### src/rtl/alu_issue_stage.sv
// RV32I decode-and-issue stage: decodes the instruction, builds ALU operands and
// registers them into the ID/EX pipeline register that drives the ALU directly.

package alu_issue_pkg;
    typedef enum logic [3:0] {
        ALU_ADD  = 4'd0,
        ALU_SUB  = 4'd1,
        ALU_SLL  = 4'd2,
        ALU_SLT  = 4'd3,
        ALU_SLTU = 4'd4,
        ALU_XOR  = 4'd5,
        ALU_SRL  = 4'd6,
        ALU_SRA  = 4'd7,
        ALU_OR   = 4'd8,
        ALU_AND  = 4'd9
    } alu_op_t;
endpackage

module alu_issue_stage
    import alu_issue_pkg::*;
#(
    parameter int XLEN = 32
) (
    input  logic            clk,
    input  logic            rst,
    input  logic            in_valid,
    input  logic            stall,
    input  logic            flush,
    input  logic [31:0]     instr,
    input  logic [XLEN-1:0] pc,
    input  logic [XLEN-1:0] rs1_data,
    input  logic [XLEN-1:0] rs2_data,
    output logic            ex_valid,
    output logic [XLEN-1:0] ex_a,
    output logic [XLEN-1:0] ex_b,
    output alu_op_t         ex_alu_op,
    output logic [4:0]      ex_rd,
    output logic            ex_reg_write,
    output logic            ex_illegal,
    output logic [XLEN-1:0] ex_pc
);

    localparam logic [6:0] OPC_OP     = 7'b0110011;
    localparam logic [6:0] OPC_OP_IMM = 7'b0010011;
    localparam logic [6:0] OPC_LUI    = 7'b0110111;
    localparam logic [6:0] OPC_AUIPC  = 7'b0010111;
    localparam logic [6:0] OPC_LOAD   = 7'b0000011;
    localparam logic [6:0] OPC_STORE  = 7'b0100011;
    localparam logic [6:0] OPC_BRANCH = 7'b1100011;
    localparam logic [6:0] OPC_JAL    = 7'b1101111;
    localparam logic [6:0] OPC_JALR   = 7'b1100111;

    localparam logic [6:0] F7_BASE = 7'b0000000;
    localparam logic [6:0] F7_ALT  = 7'b0100000;

    logic [6:0]      opcode;
    logic [2:0]      funct3;
    logic [6:0]      funct7;
    logic [4:0]      rd;
    logic [XLEN-1:0] imm_i;
    logic [XLEN-1:0] imm_s;
    logic [XLEN-1:0] imm_u;

    logic [XLEN-1:0] dec_a;
    logic [XLEN-1:0] dec_b;
    alu_op_t         dec_op;
    logic            dec_wb;
    logic            dec_legal;

    assign opcode = instr[6:0];
    assign funct3 = instr[14:12];
    assign funct7 = instr[31:25];
    assign rd     = instr[11:7];

    // Size casts of signed values sign-extend to XLEN from instr[31].
    assign imm_i = XLEN'($signed(instr[31:20]));
    assign imm_s = XLEN'($signed({instr[31:25], instr[11:7]}));
    assign imm_u = XLEN'($signed({instr[31:12], 12'b0}));

    function automatic alu_op_t funct3_op(input logic [2:0] f3);
        case (f3)
            3'b000:  return ALU_ADD;
            3'b001:  return ALU_SLL;
            3'b010:  return ALU_SLT;
            3'b011:  return ALU_SLTU;
            3'b100:  return ALU_XOR;
            3'b101:  return ALU_SRL;
            3'b110:  return ALU_OR;
            default: return ALU_AND;
        endcase
    endfunction

    always_comb begin
        dec_a     = '0;
        dec_b     = '0;
        dec_op    = ALU_ADD;
        dec_wb    = 1'b0;
        dec_legal = 1'b1;

        case (opcode)
            OPC_OP: begin
                dec_a  = rs1_data;
                dec_b  = rs2_data;
                dec_wb = 1'b1;
                dec_op = funct3_op(funct3);
                if (funct7 == F7_ALT && funct3 == 3'b000) begin
                    dec_op = ALU_SUB;
                end else if (funct7 == F7_ALT && funct3 == 3'b101) begin
                    dec_op = ALU_SRA;
                end else if (funct7 != F7_BASE) begin
                    dec_legal = 1'b0;
                end
            end
            OPC_OP_IMM: begin
                dec_a  = rs1_data;
                dec_b  = imm_i;
                dec_wb = 1'b1;
                dec_op = funct3_op(funct3);
                if (funct3 == 3'b001 && funct7 != F7_BASE) begin
                    dec_legal = 1'b0;
                end else if (funct3 == 3'b101) begin
                    if (funct7 == F7_ALT) begin
                        dec_op = ALU_SRA;
                    end else if (funct7 != F7_BASE) begin
                        dec_legal = 1'b0;
                    end
                end
            end
            OPC_LUI: begin
                dec_b  = imm_u;
                dec_wb = 1'b1;
            end
            OPC_AUIPC: begin
                dec_a  = pc;
                dec_b  = imm_u;
                dec_wb = 1'b1;
            end
            OPC_LOAD: begin
                dec_a  = rs1_data;
                dec_b  = imm_i;
                dec_wb = 1'b1;
            end
            OPC_STORE: begin
                dec_a = rs1_data;
                dec_b = imm_s;
            end
            OPC_BRANCH: begin
                dec_a = rs1_data;
                dec_b = rs2_data;
                case (funct3[2:1])
                    2'b00:   dec_op = ALU_SUB;
                    2'b10:   dec_op = ALU_SLT;
                    2'b11:   dec_op = ALU_SLTU;
                    default: dec_legal = 1'b0;
                endcase
            end
            OPC_JAL, OPC_JALR: begin
                dec_a  = pc;
                dec_b  = XLEN'(4);
                dec_wb = 1'b1;
            end
            default: dec_legal = 1'b0;
        endcase

        // Illegal encodings issue a harmless ADD of zeros and never write back.
        if (!dec_legal) begin
            dec_a  = '0;
            dec_b  = '0;
            dec_op = ALU_ADD;
            dec_wb = 1'b0;
        end
        if (rd == 5'd0) begin
            dec_wb = 1'b0;
        end
    end

    always_ff @(posedge clk or posedge rst) begin
        if (rst) begin
            ex_valid     <= 1'b0;
            ex_a         <= '0;
            ex_b         <= '0;
            ex_alu_op    <= ALU_ADD;
            ex_rd        <= '0;
            ex_reg_write <= 1'b0;
            ex_illegal   <= 1'b0;
            ex_pc        <= '0;
        end else if (flush || (!stall && !in_valid)) begin
            ex_valid     <= 1'b0;
            ex_a         <= '0;
            ex_b         <= '0;
            ex_alu_op    <= ALU_ADD;
            ex_rd        <= '0;
            ex_reg_write <= 1'b0;
            ex_illegal   <= 1'b0;
            ex_pc        <= '0;
        end else if (!stall) begin
            ex_valid     <= 1'b1;
            ex_a         <= dec_a;
            ex_b         <= dec_b;
            ex_alu_op    <= dec_op;
            ex_rd        <= rd;
            ex_reg_write <= dec_wb;
            ex_illegal   <= !dec_legal;
            ex_pc        <= pc;
        end
    end

endmodule

### config.mk
export PLATFORM = ihp-sg13g2
export DESIGN_NAME = alu_issue_stage
export DESIGN_NICKNAME = d
export VERILOG_FILES = /design/src/rtl/alu_issue_stage.sv
export SDC_FILE = /design/constraint.sdc
export NUM_CORES = 1
export LEC_CHECK = 0
export ABC_CLOCK_PERIOD_IN_PS = 4500
export BUFFER_PORTS_ARGS = -buffer_cell sg13g2_buf_2
export CAP_MARGIN = 30
export CORE_ASPECT_RATIO = 1.4
export CORE_MARGIN = 25
export CORE_UTILIZATION = 37
export CTS_CLUSTER_DIAMETER = 80
export DETAILED_ROUTE_END_ITERATION = 10
export PLACE_DENSITY_LB_ADDON = 0.15
export REMOVE_ABC_BUFFERS = 1
export SETUP_SLACK_MARGIN = 0.02
export SLEW_MARGIN = 20
export SYNTH_ARGS = -nofsm -noshare
export SYNTH_HDL_FRONTEND = slang
export SYNTH_SLANG_ARGS = --single-unit
### constraint.sdc
create_clock -name clk -period 4.5 [get_ports clk]
set_input_delay 0.225 -clock clk [delete_from_list [all_inputs] [get_ports clk]]
set_output_delay 0.225 -clock clk [all_outputs]
set_load 0.01 [all_outputs]
==> flow_summary.rst, run 1 <==
.. list-table::
   :header-rows: 1

   * - Metric
     - Value
   * - Delay of the slowest cell on the worst path
     - 300 ps
   * - Number of top-level design ports
     - 241
   * - List of cells traversed by the critical path
     - buf_2 > nand3b_1 > nor2_2 > nand4_1 > nand4_1 > nand2_2 > buf_1 > buf_1 > buf_1 > buf_1 > o21ai_1
   * - Vias after detailed routing
     - 5056
   * - Nets
     - 934
   * - Worst slew pin tran
     - 444.7 ps
   * - R2R Path End
     - ex_a[31]
   * - Worst Path Max Fanout
     - 8
   * - Routability congestion estimate
     - 0.6175
   * - Clock Pin Slew Worst Setup and Hold Paths
     - 30 ps
   * - Count of final setup violators
     - 0
   * - Worst Hold Path EP
     - ex_valid
   * - Most utilized layer in the global route result
     - Metal2
   * - Startpoint of the lowest-slack register-to-register path
     - ex_a[31]
   * - Crit share post-route
     - 0.4340
   * - Largest buffer count on any clock path
     - 2
   * - Crit path time final
     - 1953 ps
   * - Path type of the worst setup path
     - input port to flip-flop
   * - Synthesized cell area
     - 0.009208 mm^2
   * - Number of detailed-route iterations in the first pass
     - 4
   * - Crit path max-delay cell type
     - sg13g2_nand3b_1
   * - Flops & latches, synth
     - 108
   * - Max-cap viol count
     - 0
   * - Total negative slack
     - 0 ps
   * - CTS Hold Buffers Added
     - 0
   * - Achievable Freq
     - 512.0 MHz
   * - Crit path required time
     - 4670 ps
   * - Ys Warns
     - 1
   * - Total routing usage reported by global routing
     - 0.08291
   * - Int Power
     - 1.903 mW
   * - Area of the placeable core
     - 0.02404 mm^2
   * - Worst min-delay path startpoint
     - flush
   * - Remaining antenna violation count
     - 0
   * - Number of DRC markers after the initial detailed-route iteration
     - 276
   * - Critical Path Most Common Cell
     - sg13g2_buf_1
   * - Port buffer count
     - 240
   * - Pin count of the biggest net entering global routing
     - 17
   * - Status
     - finished with violations
   * - Post-Synthesis Mean Instance Area
     - 17.67 um^2
   * - Drt wl/cell
     - 34.02 um
   * - Area of all placed cells without fillers
     - 0.01209 mm^2
   * - Total wire length
     - 27320 um
   * - DRC viols
     - 0
   * - Critical Path End Type
     - flip-flop
   * - Area grow syn2layout
     - 31.31%
   * - Peak ir drop on the vdd network
     - 3.454 mV
   * - First-pass GRT wire length
     - 39450 um
   * - FF-to-FF setup slack
     - 4010 ps
   * - Setup repair after global routing missed its margin
     - false
   * - Clock skew
     - 0 ps
   * - Die ar.
     - 0.04339 mm^2
   * - Hold Path Depth
     - 2
   * - Root buf cell
     - sg13g2_buf_8
   * - Post-detail-place hpwl
     - 23100 um
   * - Vias in the first global route
     - 5300
   * - Crit path setup slack, layout
     - 2547 ps
   * - Combinational power share
     - 0.056
   * - Final core area utilization
     - 0.5030
   * - Clock insertion delay at the later pin of the skew report
     - 290 ps
   * - Instance area at placement
     - 0.01132 mm^2
   * - H-tree Lvls
     - 4
   * - Grt Metal4 use
     - 0
   * - Global-route congestion overflow total
     - 0
   * - Hold slack final
     - 67.56 ps
   * - Initial core utilization
     - 0.3831
   * - Setup Slack @ Placement
     - 2256 ps
   * - Final Max Tran Viols
     - 0
   * - Worst EP arrival
     - 2130 ps
   * - Clock Power Share
     - 0.360
   * - Metal2 Usage GRT
     - 0.1917
   * - Number of distinct library cell variants in the gate-level netlist after synthesis
     - 32
   * - Antenna violations before repair
     - 0
   * - Worst slew slack as a fraction of its limit
     - 0.8226
   * - Most frequent cells in the layout
     - sg13g2_buf_2, sg13g2_dfrbpq_1, sg13g2_a22oi_1
   * - Average vias per placed instance
     - 6.296
   * - Setup Fix Bufs, Post-CTS
     - 0
   * - Number of max-fanout violations in the final report
     - 1
   * - Net switching power
     - 0.3543 mW
   * - Number of cells produced by synthesis
     - 521
   * - Share of power burned in registers
     - 0.584
   * - TritonCTS clock tree
     - built
   * - Die span in x
     - 183.3 um
   * - Clock sinks
     - 108
   * - Fraction of final layout cells with drive strength greater than 1
     - 0.3250
   * - Worst reg2reg path depth
     - 2
   * - Metal3 track utilization from global routing
     - 0.1447
   * - Filler cells
     - 1424
   * - Num tapcells
     - 0
   * - Lkg Pwr
     - 817.0 nW
   * - Hold Path Class
     - input port to flip-flop
   * - Most frequent standard cell in the layout excluding fill and tap cells
     - sg13g2_buf_2
   * - Number of rows created at floorplan
     - 48
   * - Height of the die
     - 236.7 um
   * - Share of total power consumed by net switching
     - 0.1569
   * - Total power per unit cell area
     - 186.8 mW/mm^2
   * - Number of endpoints with negative hold slack in the final report
     - 0
   * - Total CTS buffers
     - 17
   * - Launching element type of the critical path
     - input port
   * - # diodes
     - 0
   * - Violations in the final reports
     - fanout limit
   * - Number of resized instances in the post-cts repair step
     - 0
   * - Sequential area share after synthesis
     - 0.5748
synth_stat cells, drive strengths merged:
| cell | count | area (um^2) |
|---|---|---|
| and2 | 6 | 54.43 |
| xor2 | 1 | 14.52 |
| or4 | 1 | 14.52 |
| and3 | 2 | 25.40 |
| a22oi | 86 | 933.0 |
| o21ai | 76 | 689.5 |
| a21oi | 7 | 63.50 |
| a21o | 4 | 50.80 |
| dfrbpq | 108 | 5291 |
| nor2b | 5 | 48.99 |
| nand2b | 2 | 18.14 |
| buf | 48 | 566.1 |
| nand4 | 2 | 21.77 |
| nand3 | 4 | 36.29 |
| a221oi | 22 | 319.3 |
| nor4 | 6 | 76.20 |
| or2 | 1 | 9.072 |
| nor2 | 10 | 76.20 |
| nand3b | 2 | 25.40 |
| nor3 | 7 | 63.50 |
| xnor2 | 1 | 14.52 |
| or3 | 1 | 12.70 |
| inv | 48 | 261.3 |
| nand2 | 71 | 518.9 |
flip-flops by register name (all words and copies together) (netlist names):
name / cells
ex_a: 32
ex_b: 32
ex_pc: 32
ex_rd: 5
ex_alu_op: 4
ex_illegal: 1
ex_reg_write: 1
ex_valid: 1
kinds of logic after synthesis:
logic type / share of synthesized area
simple gates: 0.1088
flops: 0.5748
buf+inv: 0.08988
xor+xnor: 0.003154
compound gates: 0.2234
worst max-delay path: cells and delay by family:
| kind | cells | cell delay (ps) |
|---|---|---|
| simple gates | 5 | 950 |
| buf+inv | 5 | 800 |
| compound gates | 1 | 120 |
power groups by stage:
stage               clock network, mW  logic, mW  registers [mW]
finish                          0.812      0.127            1.32
global route                    0.872      0.138            1.32
CTS                             0.828      0.127            1.32
detailed placement                  0      0.126            1.33
global placement                    0      0.125            1.33
floorplan                           0     0.0398            1.34
cell type report:
class | count | area [um^2] | area share
Clock inverter | 4 | 21.77 | 0.001801
Sequential cell | 108 | 5291 | 0.4376
Clock buffer | 17 | 749.3 | 0.06197
Inverter | 48 | 261.3 | 0.02161
Multi-Input combinational cell | 317 | 3090 | 0.2556
Timing Repair Buffer | 309 | 2678 | 0.2215
per-layer routing:
metal	wire (um)	share of wire	vias up
Metal1	-	-	2512
Metal4	558	0.020	2
Metal3	13890	0.51	110
Metal5	4	0.00015	-
Metal2	12870	0.47	2432
through the flow:
| stage | power [mW] | instances |
|---|---|---|
| finish | 2.258 | 803 |
| global route | 2.329 | 803 |
| CTS | 2.273 | 803 |
| detailed placement | 1.458 | 782 |
| global placement | 1.456 | 782 |
| floorplan | 1.378 | 473 |
worst max-delay path by stage:
stage / slack, ps / endpoint / startpoint
4_1_cts: 2580 / ex_a[4] / instr[2]
3_5_place_dp: 2260 / ex_a[4] / instr[2]
2_1_floorplan: 1590 / ex_a[12] / in_valid
3_3_place_gp: 2370 / ex_a[4] / instr[13]
5_1_grt: 2440 / ex_a[15] / instr[2]
6_report: 2550 / ex_a[4] / instr[2]
Power figures use the tool's default switching activity.
==> run 2: changes to the inputs <==
ABC_CLOCK_PERIOD_IN_PS = 1650   (was 4500)
clock period = 1.65 ns   (was 4.5 ns; I/O delays follow)
==> flow_summary.rst, run 2 (synthesis results as in run 1) <==
.. list-table::
   :header-rows: 1

   * - Metric
     - Value
   * - Worst slew slack as a fraction of its limit
     - 0.8420
   * - Area grow syn2layout
     - 44.45%
   * - Worst Path Max Fanout
     - 8
   * - Setup Slack @ Placement
     - 111.9 ps
   * - Worst slew pin tran
     - 396.2 ps
   * - First-pass GRT wire length
     - 42080 um
   * - Most frequent standard cell in the layout excluding fill and tap cells
     - sg13g2_buf_2
   * - Hold Path Class
     - input port to flip-flop
   * - Worst Hold Path EP
     - ex_pc[10]
   * - Area of the placeable core
     - 0.02404 mm^2
   * - TritonCTS clock tree
     - built
   * - Crit path setup slack, layout
     - 378.6 ps
   * - Clock insertion delay at the later pin of the skew report
     - 300 ps
   * - Vias in the first global route
     - 5657
   * - R2R Path End
     - ex_valid
   * - Area of all placed cells without fillers
     - 0.01330 mm^2
   * - Number of max-fanout violations in the final report
     - 1
   * - FF-to-FF setup slack
     - 880 ps
   * - Critical Path End Type
     - flip-flop
   * - Number of rows created at floorplan
     - 48
   * - Path type of the worst setup path
     - input port to flip-flop
   * - Clock Pin Slew Worst Setup and Hold Paths
     - 30 ps
   * - Number of top-level design ports
     - 241
   * - Hold Path Depth
     - 3
   * - Port buffer count
     - 240
   * - Nets
     - 1020
   * - Total routing usage reported by global routing
     - 0.08848
   * - Number of detailed-route iterations in the first pass
     - 4
   * - Final Max Tran Viols
     - 0
   * - Delay of the slowest cell on the worst path
     - 240 ps
   * - Total negative slack
     - 0 ps
   * - Num tapcells
     - 0
   * - Crit path max-delay cell type
     - sg13g2_nor2_2
   * - Launching element type of the critical path
     - input port
   * - Largest buffer count on any clock path
     - 2
   * - Number of endpoints with negative hold slack in the final report
     - 0
   * - Count of final setup violators
     - 0
   * - Critical Path Most Common Cell
     - sg13g2_nand4_1
   * - Instance area at placement
     - 0.01158 mm^2
   * - DP Cell Count
     - 810
   * - Crit share post-route
     - 0.7705
   * - Vias after detailed routing
     - 5474
   * - Worst EP arrival
     - 1430 ps
   * - Pin count of the biggest net entering global routing
     - 17
   * - Setup repair after global routing missed its margin
     - false
   * - Post-detail-place hpwl
     - 23760 um
   * - # diodes
     - 0
   * - Root buf cell
     - sg13g2_buf_8
   * - Peak ir drop on the vdd network
     - 5.341 mV
   * - Most frequent cells in the layout
     - sg13g2_buf_2, sg13g2_dfrbpq_1, sg13g2_a22oi_1, sg13g2_buf_1, sg13g2_o21ai_1
   * - Initial core utilization
     - 0.3831
   * - Lkg Pwr
     - 769.7 nW
   * - Worst min-delay path startpoint
     - pc[10]
   * - Average vias per placed instance
     - 6.157
   * - Crit path required time
     - 1810 ps
   * - Violations in the final reports
     - fanout limit
   * - Crit path time final
     - 1271 ps
   * - Max-cap viol count
     - 0
   * - Startpoint of the lowest-slack register-to-register path
     - ex_valid
   * - Remaining antenna violation count
     - 0
   * - Drt wl/cell
     - 32.91 um
   * - Total wire length
     - 29260 um
   * - Antenna violations before repair
     - 0
   * - Worst reg2reg path depth
     - 3
   * - H-tree Lvls
     - 4
   * - Die span in x
     - 183.3 um
   * - Setup Fix Bufs, Post-CTS
     - 0
   * - Total CTS buffers
     - 17
   * - Height of the die
     - 236.7 um
   * - Fraction of final layout cells with drive strength greater than 1
     - 0.3060
   * - Die ar.
     - 0.04339 mm^2
   * - Number of DRC markers after the initial detailed-route iteration
     - 411
   * - Routability congestion estimate
     - 0.6126
   * - Global-route congestion overflow total
     - 0
   * - Clock skew
     - 0 ps
   * - Clock sinks
     - 108
   * - DRC viols
     - 0
   * - Registers with the most flip-flops
     - ex_a (32), ex_b (32), ex_pc (32)
   * - Total power per unit cell area
     - 470.9 mW/mm^2
   * - List of cells traversed by the critical path
     - buf_2 > nand3b_1 > nor2_2 > nand4_1 > nand4_1 > nand2_2 > buf_4 > buf_1 > o21ai_1
   * - Post-Layout Cell Count
     - 889
   * - Status
     - finished with violations
   * - Achievable Freq
     - 786.6 MHz
   * - Final core area utilization
     - 0.5534
## run 2: cell count changes in the layout (fill, tap and decap cells not counted), sizes merged
| cell | before | now |
|---|---|---|
| buf | 326 | 354 |
| dlygate4sd3 | 0 | 58 |
## run 2: worst max path at each step
stage,start,to,slack [ps],cells after the start
finish,instr[2],ex_a[16],380,9
global placement,instr[25],ex_a[15],160,9
CTS,flush,ex_pc[16],420,7
detailed placement,instr[25],ex_b[2],110,9
global route,instr[2],ex_a[12],280,9
floorplan,in_valid,ex_a[12],-1120,4
## run 2: stage by stage
stage | hold slack (ps) | power [mW]
after floorplan | 135.2 | 3.758
after global placement | 218.4 | 3.983
after detailed placement | 227.8 | 3.989
after CTS | 0.5788 | 6.292
after global routing | 0.3574 | 6.412
final | 8.367 | 6.263
## run 2: critical path: cells and delay by family
family          cells  cell delay, ps
simple gates        5             850
compound gates      1             130
buf+inv             3             370
## run 2: final cells by class
| class | instances | area, um^2 |
|---|---|---|
| fill | 1325 | 10740 |
| clock buffer | 17 | 749.3 |
| timing repair buffer | 395 | 3888 |
| sequential | 108 | 5291 |
| clock inverter | 4 | 21.77 |
| inverter | 48 | 261.3 |
| multi-input combinational | 317 | 3090 |
## run 2: where the power goes
group	internal, mW	switching, mW	total, mW
Sequential	3.59	0.0130	3.60
Clock	1.46	0.760	2.22
Combinational	0.227	0.219	0.446
## run 2: repair_timing
item,in CTS,in global routing
endpoints found under the setup margin,0,0
hold buffers,57,1
resized for setup,0,0
endpoints found under the hold margin,56,1
## run 2: metal layers
layer	vias up	wire length, um	GRT usage
Metal1	2697	-	-
Metal2	2655	14430	0.2127
Metal3	122	14150	0.1472
Metal4	0	682	0.001357
Metal5	-	0	0
==> run 3: changes to the inputs <==
ABC_AREA = 1   (was not set)
ABC_CLOCK_PERIOD_IN_PS = 1200   (was 1650)
clock period = 1.2 ns   (was 1.65 ns; I/O delays follow)
==> flow_summary.rst, run 3 <==
.. list-table::
   :header-rows: 1

   * - Metric
     - Value
   * - Status
     - finished with violations
   * - Violations in the final reports
     - fanout limit
   * - Max-cap viol count
     - 0
   * - Pin count of the biggest net entering global routing
     - 17
   * - Achievable Freq
     - 985.8 MHz
   * - Ys Warns
     - 1
   * - Remaining antenna violation count
     - 0
   * - Crit path required time
     - 1380 ps
   * - Drt wl/cell
     - 27.42 um
   * - Count leader, synth
     - sg13g2_nand2_1
   * - Setup Fix Bufs, Post-CTS
     - 0
   * - Clock insertion delay at the later pin of the skew report
     - 300 ps
   * - Height of the die
     - 245.9 um
   * - Port buffer count
     - 240
   * - Post-detail-place hpwl
     - 25000 um
   * - Total negative slack
     - 0 ps
   * - # diodes
     - 0
   * - Number of cells produced by synthesis
     - 698
   * - Number of distinct library cell variants in the gate-level netlist after synthesis
     - 26
   * - Vias in the first global route
     - 6201
   * - Worst slew pin tran
     - 263.5 ps
   * - Final core area utilization
     - 0.5483
   * - Global-route congestion overflow total
     - 0
   * - Antenna violations before repair
     - 0
   * - Routability congestion estimate
     - 0.5928
   * - DP Cell Count
     - 1038
   * - Clock sinks
     - 108
   * - Post-Layout Cell Count
     - 1098
   * - Flops & latches, synth
     - 108
   * - Total wire length
     - 30110 um
   * - Count of final setup violators
     - 0
   * - Largest buffer count on any clock path
     - 2
   * - Root buf cell
     - sg13g2_buf_8
   * - Initial core utilization
     - 0.3778
   * - R2R Path End
     - ex_b[0]
   * - Synth area leader
     - sg13g2_dfrbpq_1
   * - Worst reg2reg path depth
     - 2
   * - Number of top-level design ports
     - 241
   * - Worst EP arrival
     - 1200 ps
   * - List of most frequent post-synthesis cells
     - sg13g2_nand2_1, sg13g2_dfrbpq_1, sg13g2_o21ai_1
   * - Hold Path Class
     - input port to flip-flop
   * - Clock Pin Slew Worst Setup and Hold Paths
     - 30 ps
   * - Number of rows created at floorplan
     - 51
   * - Clock skew
     - 0 ps
   * - FF-to-FF setup slack
     - 740 ps
   * - Setup repair after global routing missed its margin
     - false
   * - H-tree Lvls
     - 4
   * - Die span in x
     - 189.9 um
   * - Die ar.
     - 0.04669 mm^2
   * - Fraction of final layout cells with drive strength greater than 1
     - 0.3097
   * - Lkg Pwr
     - 851.6 nW
   * - Number of DRC markers after the initial detailed-route iteration
     - 290
   * - Average vias per placed instance
     - 5.309
   * - Vias after detailed routing
     - 5829
   * - Registers with the most flip-flops
     - ex_a (32), ex_b (32), ex_pc (32)
   * - Worst Path Max Fanout
     - 5
   * - Path type of the worst setup path
     - input port to flip-flop
   * - Top_reg_cell synth
     - sg13g2_dfrbpq_1
   * - TritonCTS clock tree
     - built
   * - Area of the placeable core
     - 0.02684 mm^2
   * - Area grow syn2layout
     - 45.11%
   * - Synthesized cell area
     - 0.01014 mm^2
   * - Number of max-fanout violations in the final report
     - 1
   * - Critical Path End Type
     - flip-flop
   * - Most frequent cells in the layout
     - sg13g2_buf_2, sg13g2_nand2_1, sg13g2_dfrbpq_1
   * - Launching element type of the critical path
     - input port
   * - Crit path time final
     - 1014 ps
   * - Most frequent standard cell in the layout excluding fill and tap cells
     - sg13g2_buf_2
   * - Total routing usage reported by global routing
     - 0.08587
   * - Total power per unit cell area
     - 586.6 mW/mm^2
   * - Startpoint of the lowest-slack register-to-register path
     - ex_b[0]
   * - Area share of the leading cell type in the synthesized netlist
     - 0.5219
   * - Final Max Tran Viols
     - 0
   * - Peak ir drop on the vdd network
     - 10.65 mV
   * - Sequential area share after synthesis
     - 0.5219
   * - Number of resized instances in the post-cts repair step
     - 0
   * - Cell types occupying the most area after synthesis
     - sg13g2_dfrbpq_1, sg13g2_nand2_1, sg13g2_o21ai_1, sg13g2_inv_1, sg13g2_nand3_1
   * - Worst slew slack as a fraction of its limit
     - 0.8949
   * - Nets
     - 1229
   * - Num tapcells
     - 0
   * - Hold Path Depth
     - 4
   * - Number of endpoints with negative hold slack in the final report
     - 0
   * - Worst min-delay path startpoint
     - rs2_data[5]
   * - Total CTS buffers
     - 17
   * - Crit share post-route
     - 0.8454
   * - Filler cells
     - 1597
   * - Worst Hold Path EP
     - ex_b[5]
   * - Number of detailed-route iterations in the first pass
     - 4
   * - First-pass GRT wire length
     - 44470 um
   * - Post-Synthesis Mean Instance Area
     - 14.53 um^2
   * - DRC viols
     - 0
-- run 3: worst max-delay path: stages --
cell,delay [ps]
sg13g2_buf_2,60
sg13g2_nor2_1,70
sg13g2_nand2_1,150
sg13g2_nor3_2,110
sg13g2_nand3_1,120
sg13g2_a21oi_1,110
sg13g2_nor2_2,70
sg13g2_nor2_2,110
sg13g2_buf_2,150
sg13g2_buf_2,120
sg13g2_nand2_2,40
sg13g2_nand2_1,30
-- run 3: worst max-delay path by stage --
| stage | slack [ps] | cells after the start | to | from |
|---|---|---|---|---|
| floorplan | -1210 | 7 | ex_a[0] | flush |
| CTS | 190 | 14 | ex_b[11] | instr[25] |
| detailed placement | -130 | 14 | ex_b[12] | instr[25] |
| finish | 190 | 12 | ex_b[12] | instr[25] |
| global placement | -110 | 14 | ex_b[29] | instr[25] |
| global route | 50 | 14 | ex_b[8] | instr[25] |
-- run 3: cells by family after synthesis --
group | share of synthesized area
AOI/OAI and AO/OA | 0.1130
buffers and inverters | 0.09092
DFF | 0.5219
and+or+nand+nor | 0.2742
-- run 3: area by class of cell --
class	instances	area [um^2]	area share
multi-input cells	468	3926	0.2669
repair buffers	421	4282	0.2910
flip-flops and latches	108	5291	0.3596
clock buffers	17	749.3	0.05093
inverters	80	442.7	0.03009
clock inverters	4	21.77	0.001480
-- run 3: repair_timing --
action	CTS	global route
setup endpoints to repair	0	0
endpoints found under the hold margin	39	0
hold buffers	39	0
-- run 3: routing by layer --
metal	share of wire	routed length, um	track usage	up-vias
Metal4	0.024	719	0	0
Metal5	0	0	0	-
Metal3	0.48	14310	0.1437	77
Metal1	-	-	-	3091
Metal2	0.50	15090	0.2058	2661
-- run 3: through the flow --
| step | hold WS, ps | setup slack (ps) | cell area (um^2) | power (mW) |
|---|---|---|---|---|
| CTS | 0.6326 | 188.5 | 14710 | 8.702 |
| detailed placement | 244.8 | -133.4 | 13310 | 5.538 |
| global route | 10.35 | 52.82 | 14710 | 8.895 |
| finish | 23.60 | 185.6 | 14710 | 8.631 |
| global placement | 243.7 | -106.0 | 13310 | 5.537 |
| floorplan | 159.4 | -1212 | 9660 | 5.178 |
-- run 3: report_power, final --
| part | switching (mW) | internal (mW) | total (mW) |
|---|---|---|---|
| sequential | 0.0168 | 4.93 | 4.95 |
| clock | 1.06 | 2.01 | 3.06 |
| combinational | 0.297 | 0.322 | 0.619 |
| total | 1.37 | 7.26 | 8.63 |
